[config.mk]
export PLATFORM = asap7
export DESIGN_NAME = decode_scan_seq
export DESIGN_NICKNAME = d
export VERILOG_FILES = /design/src/rtl/decode_scan_seq.sv
export SDC_FILE = /design/constraint.sdc
export NUM_CORES = 1
export LEC_CHECK = 0
export BUFFER_PORTS_ARGS = -buffer_cell BUFx2_ASAP7_75t_R
export CORE_MARGIN = 1.5
export CORE_UTILIZATION = 40
export CORNER = BC
export CTS_CLUSTER_SIZE = 28
export DETAILED_ROUTE_END_ITERATION = 8
export PLACE_DENSITY = 0.62
export RECOVER_POWER = 100
export SYNTH_ARGS = -nofsm -noshare
export SYNTH_HDL_FRONTEND = slang
export SYNTH_SLANG_ARGS = --single-unit
[constraint.sdc]
# times in ps, capacitances in fF
create_clock -name clk -period 430 [get_ports clk]
set_input_delay 43 -clock clk [delete_from_list [all_inputs] [get_ports clk]]
set_output_delay 43 -clock clk [all_outputs]
set_load 2 [all_outputs]
[src/rtl/decode_scan_seq.sv]
// decode_scan_seq
// Channel scan sequencer feeding the 3-bit select (A2,A1,A0) of a 3-to-8
// one-hot decoder. It walks the enabled channels in ascending or descending
// order, holds each one for a dwell period, and inserts blanking gaps so the
// downstream drivers never see overlapping selects.
//
// Ports
//   clk         rising-edge clock
//   rst         synchronous active-high reset
//   start       one-cycle pulse, begins a scan (IDLE only, mask != 0)
//   stop        one-cycle pulse, aborts the scan; wins over start
//   mode_sweep  1 = single sweep, 0 = continuous (latched at start)
//   dir         0 = ascending, 1 = descending (latched at start)
//   mask        per-channel enables (latched at start)
//   dwell       cycles per channel, 0 behaves as 1 (latched at start)
//   A2,A1,A0    channel select, A2 = MSB
//   addr_valid  high while the select is being held in DWELL
//   busy        high whenever not IDLE
//   ch_step     pulse on the first DWELL cycle of every channel
//   sweep_done  pulse on the final cycle of the last channel of a sweep
module decode_scan_seq #(
  parameter int DWELL_W   = 16,
  parameter int BLANK_CYC = 2
) (
  input  logic               clk,
  input  logic               rst,
  input  logic               start,
  input  logic               stop,
  input  logic               mode_sweep,
  input  logic               dir,
  input  logic [7:0]         mask,
  input  logic [DWELL_W-1:0] dwell,
  output logic               A2,
  output logic               A1,
  output logic               A0,
  output logic               addr_valid,
  output logic               busy,
  output logic               ch_step,
  output logic               sweep_done
);

  typedef enum logic [1:0] {ST_IDLE, ST_DWELL, ST_BLANK} state_t;

  localparam logic [DWELL_W-1:0] ONE      = DWELL_W'(1);
  localparam logic [DWELL_W-1:0] BLANK_LD = DWELL_W'(BLANK_CYC);

  // First enabled channel in scan order: lowest set bit when ascending,
  // highest when descending. The loop keeps the last hit, so iteration order
  // is reversed relative to scan order.
  function automatic logic [2:0] f_first(input logic [7:0] m, input logic d);
    logic [2:0] c;
    c = 3'd0;
    for (int i = 0; i < 8; i++) begin
      if (d ? m[i] : m[7-i]) c = d ? 3'(i) : 3'(7 - i);
    end
    return c;
  endfunction

  // The last channel of a sweep is the first channel of the opposite order.
  function automatic logic [2:0] f_last(input logic [7:0] m, input logic d);
    return f_first(m, ~d);
  endfunction

  // Next enabled channel after cur, wrapping mod 8. Offsets are scanned
  // largest first so the nearest hit wins; with no other channel enabled the
  // result is cur itself, which gives the repeat-one-channel behaviour.
  function automatic logic [2:0] f_next(input logic [7:0] m, input logic d,
                                        input logic [2:0] cur);
    logic [2:0] c;
    logic [2:0] k;
    c = cur;
    for (int i = 7; i >= 1; i--) begin
      k = d ? (cur - 3'(i)) : (cur + 3'(i));
      if (m[k]) c = k;
    end
    return c;
  endfunction

  state_t             r_state, w_nstate;
  logic [DWELL_W-1:0] r_cnt, w_ncnt;
  logic [DWELL_W-1:0] r_dwell, w_ndwell;
  logic [2:0]         r_ch, w_nch;
  logic [7:0]         r_mask, w_nmask;
  logic               r_dir, w_ndir;
  logic               r_single, w_nsingle;
  logic               r_addr_valid, r_busy, r_ch_step, r_sweep_done;
  logic               w_entry;   // entering DWELL on a (new) channel
  logic               w_pend;    // current cycle closes a channel period
  logic               w_nfinal;  // next cycle closes the last channel's period

  always_comb begin
    w_nstate  = r_state;
    w_ncnt    = r_cnt;
    w_nch     = r_ch;
    w_nmask   = r_mask;
    w_ndir    = r_dir;
    w_nsingle = r_single;
    w_ndwell  = r_dwell;
    w_entry   = 1'b0;
    w_pend    = 1'b0;

    case (r_state)
      ST_IDLE: begin
        if (start && !stop && (mask != 8'h00)) begin
          w_nmask   = mask;
          w_ndir    = dir;
          w_nsingle = mode_sweep;
          w_ndwell  = (dwell == '0) ? ONE : dwell;
          w_nstate  = ST_DWELL;
          w_nch     = f_first(mask, dir);
          w_ncnt    = w_ndwell;
          w_entry   = 1'b1;
        end
      end
      ST_DWELL: begin
        if (r_cnt > ONE) begin
          w_ncnt = r_cnt - ONE;
        end else if (BLANK_CYC != 0) begin
          w_nstate = ST_BLANK;
          w_ncnt   = BLANK_LD;
        end else begin
          w_pend = 1'b1;
        end
      end
      ST_BLANK: begin
        if (r_cnt > ONE) w_ncnt = r_cnt - ONE;
        else             w_pend = 1'b1;
      end
      default: begin
        w_nstate = ST_IDLE;
        w_nch    = 3'd0;
        w_ncnt   = '0;
      end
    endcase

    if (w_pend) begin
      if (r_single && (r_ch == f_last(r_mask, r_dir))) begin
        w_nstate = ST_IDLE;
        w_nch    = 3'd0;
        w_ncnt   = '0;
      end else begin
        w_nstate = ST_DWELL;
        w_nch    = f_next(r_mask, r_dir, r_ch);
        w_ncnt   = r_dwell;
        w_entry  = 1'b1;
      end
    end

    if (stop && (r_state != ST_IDLE)) begin
      w_nstate = ST_IDLE;
      w_nch    = 3'd0;
      w_ncnt   = '0;
      w_entry  = 1'b0;
    end

    // Outputs are registered, so sweep_done is decided one cycle ahead from
    // the next-state values.
    w_nfinal = (w_nch == f_last(w_nmask, w_ndir)) && (w_ncnt == ONE) &&
               ((w_nstate == ST_BLANK) ||
                ((w_nstate == ST_DWELL) && (BLANK_CYC == 0)));
  end

  always_ff @(posedge clk) begin
    if (rst) begin
      r_state      <= ST_IDLE;
      r_cnt        <= '0;
      r_dwell      <= '0;
      r_ch         <= 3'd0;
      r_mask       <= 8'h00;
      r_dir        <= 1'b0;
      r_single     <= 1'b0;
      r_addr_valid <= 1'b0;
      r_busy       <= 1'b0;
      r_ch_step    <= 1'b0;
      r_sweep_done <= 1'b0;
    end else begin
      r_state      <= w_nstate;
      r_cnt        <= w_ncnt;
      r_dwell      <= w_ndwell;
      r_ch         <= w_nch;
      r_mask       <= w_nmask;
      r_dir        <= w_ndir;
      r_single     <= w_nsingle;
      r_addr_valid <= (w_nstate == ST_DWELL);
      r_busy       <= (w_nstate != ST_IDLE);
      r_ch_step    <= w_entry;
      r_sweep_done <= w_nfinal;
    end
  end

  assign {A2, A1, A0} = r_ch;
  assign addr_valid   = r_addr_valid;
  assign busy         = r_busy;
  assign ch_step      = r_ch_step;
  assign sweep_done   = r_sweep_done;

endmodule

==> out/summary.txt <==
status - finished, final reports clean
Clk pin slew, worst setup/hold paths - 22 ps
Post-Route Skew - 4.170 ps
Post-CTS Setup Bufs - 0
Clk pwr share - 10.8%
ratio of cells with drive above 1 in the final layout - 38.26%
global-route wire length before repair - 2.510 mm
Post-Syn Area - 67.75 µm²
main flop type after synthesis - DFFHQNx1
area grow syn2layout - 5.875%
Yosys reg bits - 50
P_leak - 47.60 nW
vias in the first global route - 4,886
post-CTS sizing - 0
Area contributors post-synth - DFFHQNx1, OA21x2, OA211x2
core footprint - 164.5 µm²
Worst Hold Slack - 17.16 ps
Max clock buf depth - 2
maximum vdd drop - 0.003709 V
die footprint - 256.4 µm²
CTS Sinks - 50
Final period util - 87.45%
Setup crit end kind - flop
drt wl/cell - 2.316 µm
grt ovf - 0
fmax - 2.659 GHz
reg2reg setup slack - 54 ps
setup TNS - 0 ps
count of pins over their slew limit - 0
via/cell ratio - 8.042
most used cell, CP - OA211x2
sw power - 0.5233 mW
CTS Hold Bufs - 0
Comb pwr share - 65.9%
Post-DRT Antenna Nets - 0
CTS Root Buffer Type - BUFx4
Slew @ Worst Pin - 116.8 ps
Ports - 37
Pint - 0.7061 mW
final setup fails - 0
Overall Global Routing Usage - 7.372%
largest net degree at the start of global routing - 26
delay of the slowest cell on the worst path - 47 ps
Initial Util - 41.20%
critical path's slowest cell - DFFHQNx1
Critical Path, Cell by Cell - BUFx2 > INVx2 > FAx1 > XNOR2x2 > OR3x1 > OA211x2 > OA211x2 > OR3x1 > AO21x1 > AO21x1 > XOR2x2 > OA211x2
DIE WIDTH - 16.01 µm
worst-skew pair later-pin latency - 47 ps
final WL - 1.598 mm
Residual DRC - 0
worst-path fanout max - 20
worst relative slew slack - 63.49%
syn nets - 612
share of the synthesized area in the top cell type - 21.52%
Synth async-reset ratio - 0%
top cells by count, synth - OA21x2, AO21x1, DFFHQNx1
power per standard cell area - 17,140 mW/mm²
Inst Count DP - 682
Max Cap Viol - 0
port bufs - 36
dominant cell type by area after synthesis - DFFHQNx1
CTS H-Tree Depth - 2
CP required - 470 ps
Ant. Diodes - 0
1st-iter DRT viols - 131
Synth warnings - 1
WL M3 - 741 µm
final hold vios - 0
CTS buffer count - 5
length of routed wiring on M2 - 694 µm
Critical Path Source Type - flop
GP Congestion - 0.5493
gate count of the mapped netlist - 580
sequential area share after synthesis - 21.52%
die height - 16.01 µm
most frequent cell after synthesis - OA21x2
sw frac - 42.56%
Avg Cell Area, Syn - 0.1168 µm²
routed vias - 5,549
M4 routed WL - 135 µm
Crit Path Class - reg2reg
Cell Rows - 47
drt pass-1 iters - 4
Unique masters post-synth - 43
Reg power frac - 23.2%
Core Util, Final - 43.62%
Worst Path Arrival - 416 ps
final net count - 627
TritonCTS clock tree - built
RSZ-0062 raised after global routing - no
min cycle time layout - 376.0 ps
Final Non-Filler Cells - 690
hpwl dp - 1.220 mm
Hold/Removal Path Class - in2reg
[layout by cell type, fill, tap and decap left out, drive strengths merged, types with 2 or more instances in the layout]
master	instances
XOR2	5
XNOR2	10
DFFHQN	50
OAI21	13
AO32	5
OR5	5
NOR2	44
AO221	4
AO31	3
AOI211	5
OA21	58
AO22	3
OR4	7
OA31	2
OAI22	2
AND3	31
OA222	3
NOR3	4
FA	2
AO21	50
OR3	22
AOI21	14
OA211	45
OR2	14
AOI22	6
BUF	51
NAND3	6
INV	36
NAND2	48
AND2	31
AND4	12
[sequential cells by signal (all words and copies together), names as in the netlist]
name and flops:
busy 1, ch_step 1, r_ch 3, r_cnt 16, r_dir 1, r_dwell 16, r_mask 8, r_single 1
r_state 2, sweep_done 1
[path summary, 6_finish.rpt]
path / depth (start not counted) / startpoint / to
worst max-delay path: 12 / r_ch[0] / sweep_done
worst min-delay path: 2 / mode_sweep / r_single
worst max register to register: 12 / r_ch[0] / sweep_done
worst min register to register: 2 / r_dwell[6] / r_cnt[6]
[kinds of logic after synthesis]
logic type,Yosys count,share of synthesized area (%)
flip-flops,50,21.52
XOR/XNOR,15,3.572
AO/OA/AOI/OAI,217,36.52
adder cells (fa/ha/maj),2,0.6025
buffers and inverters,71,6.886
AND/OR/NAND/NOR,225,30.90
[power groups by stage]
stage | logic, mW | clock network [mW] | registers [mW]
after detailed placement | 0.807 | 0 | 0.292
final | 0.811 | 0.133 | 0.286
after global routing | 0.843 | 0.138 | 0.289
after floorplan | 0.751 | 0 | 0.274
after global placement | 0.804 | 0 | 0.292
after CTS | 0.809 | 0.134 | 0.285
[critical path, delay by kind of cell (launching register included)]
kind | cells | cell delay, ps
compound gates | 5 | 107
buf+inv | 2 | 65
xor+xnor | 2 | 61
flops | 1 | 47
simple gates | 2 | 46
fa+ha+maj | 1 | 41
[per-layer routing]
metal	track usage (%)	share of wire, %	vias to the layer above
M5	1.340	1.7	0
M4	1.702	8.4	26
M2	18.71	43	3087
M1	-	-	2128
M3	13.89	46	308
M6	0	0	0
M7	0	0	-
[stage by stage]
stage	cell area (µm²)	setup WS (ps)	total power [mW]
finish	71.73	53.95	1.229
global route	71.73	45.74	1.270
CTS	71.88	64.86	1.228
detailed placement	70.70	55.84	1.099
global placement	70.70	60.21	1.096
floorplan	67.75	81.73	1.025
[layout make-up]
class | instances | area (µm²)
clock inverters | 1 | 0.1166
well taps | 94 | 2.741
clock buffers | 7 | 1.064
inverters | 35 | 1.545
multi-input cells | 459 | 48.45
fillers | 870 | 92.73
repair buffers | 44 | 3.237
flip-flops and latches | 50 | 14.58
Power figures use the tool's default switching activity.
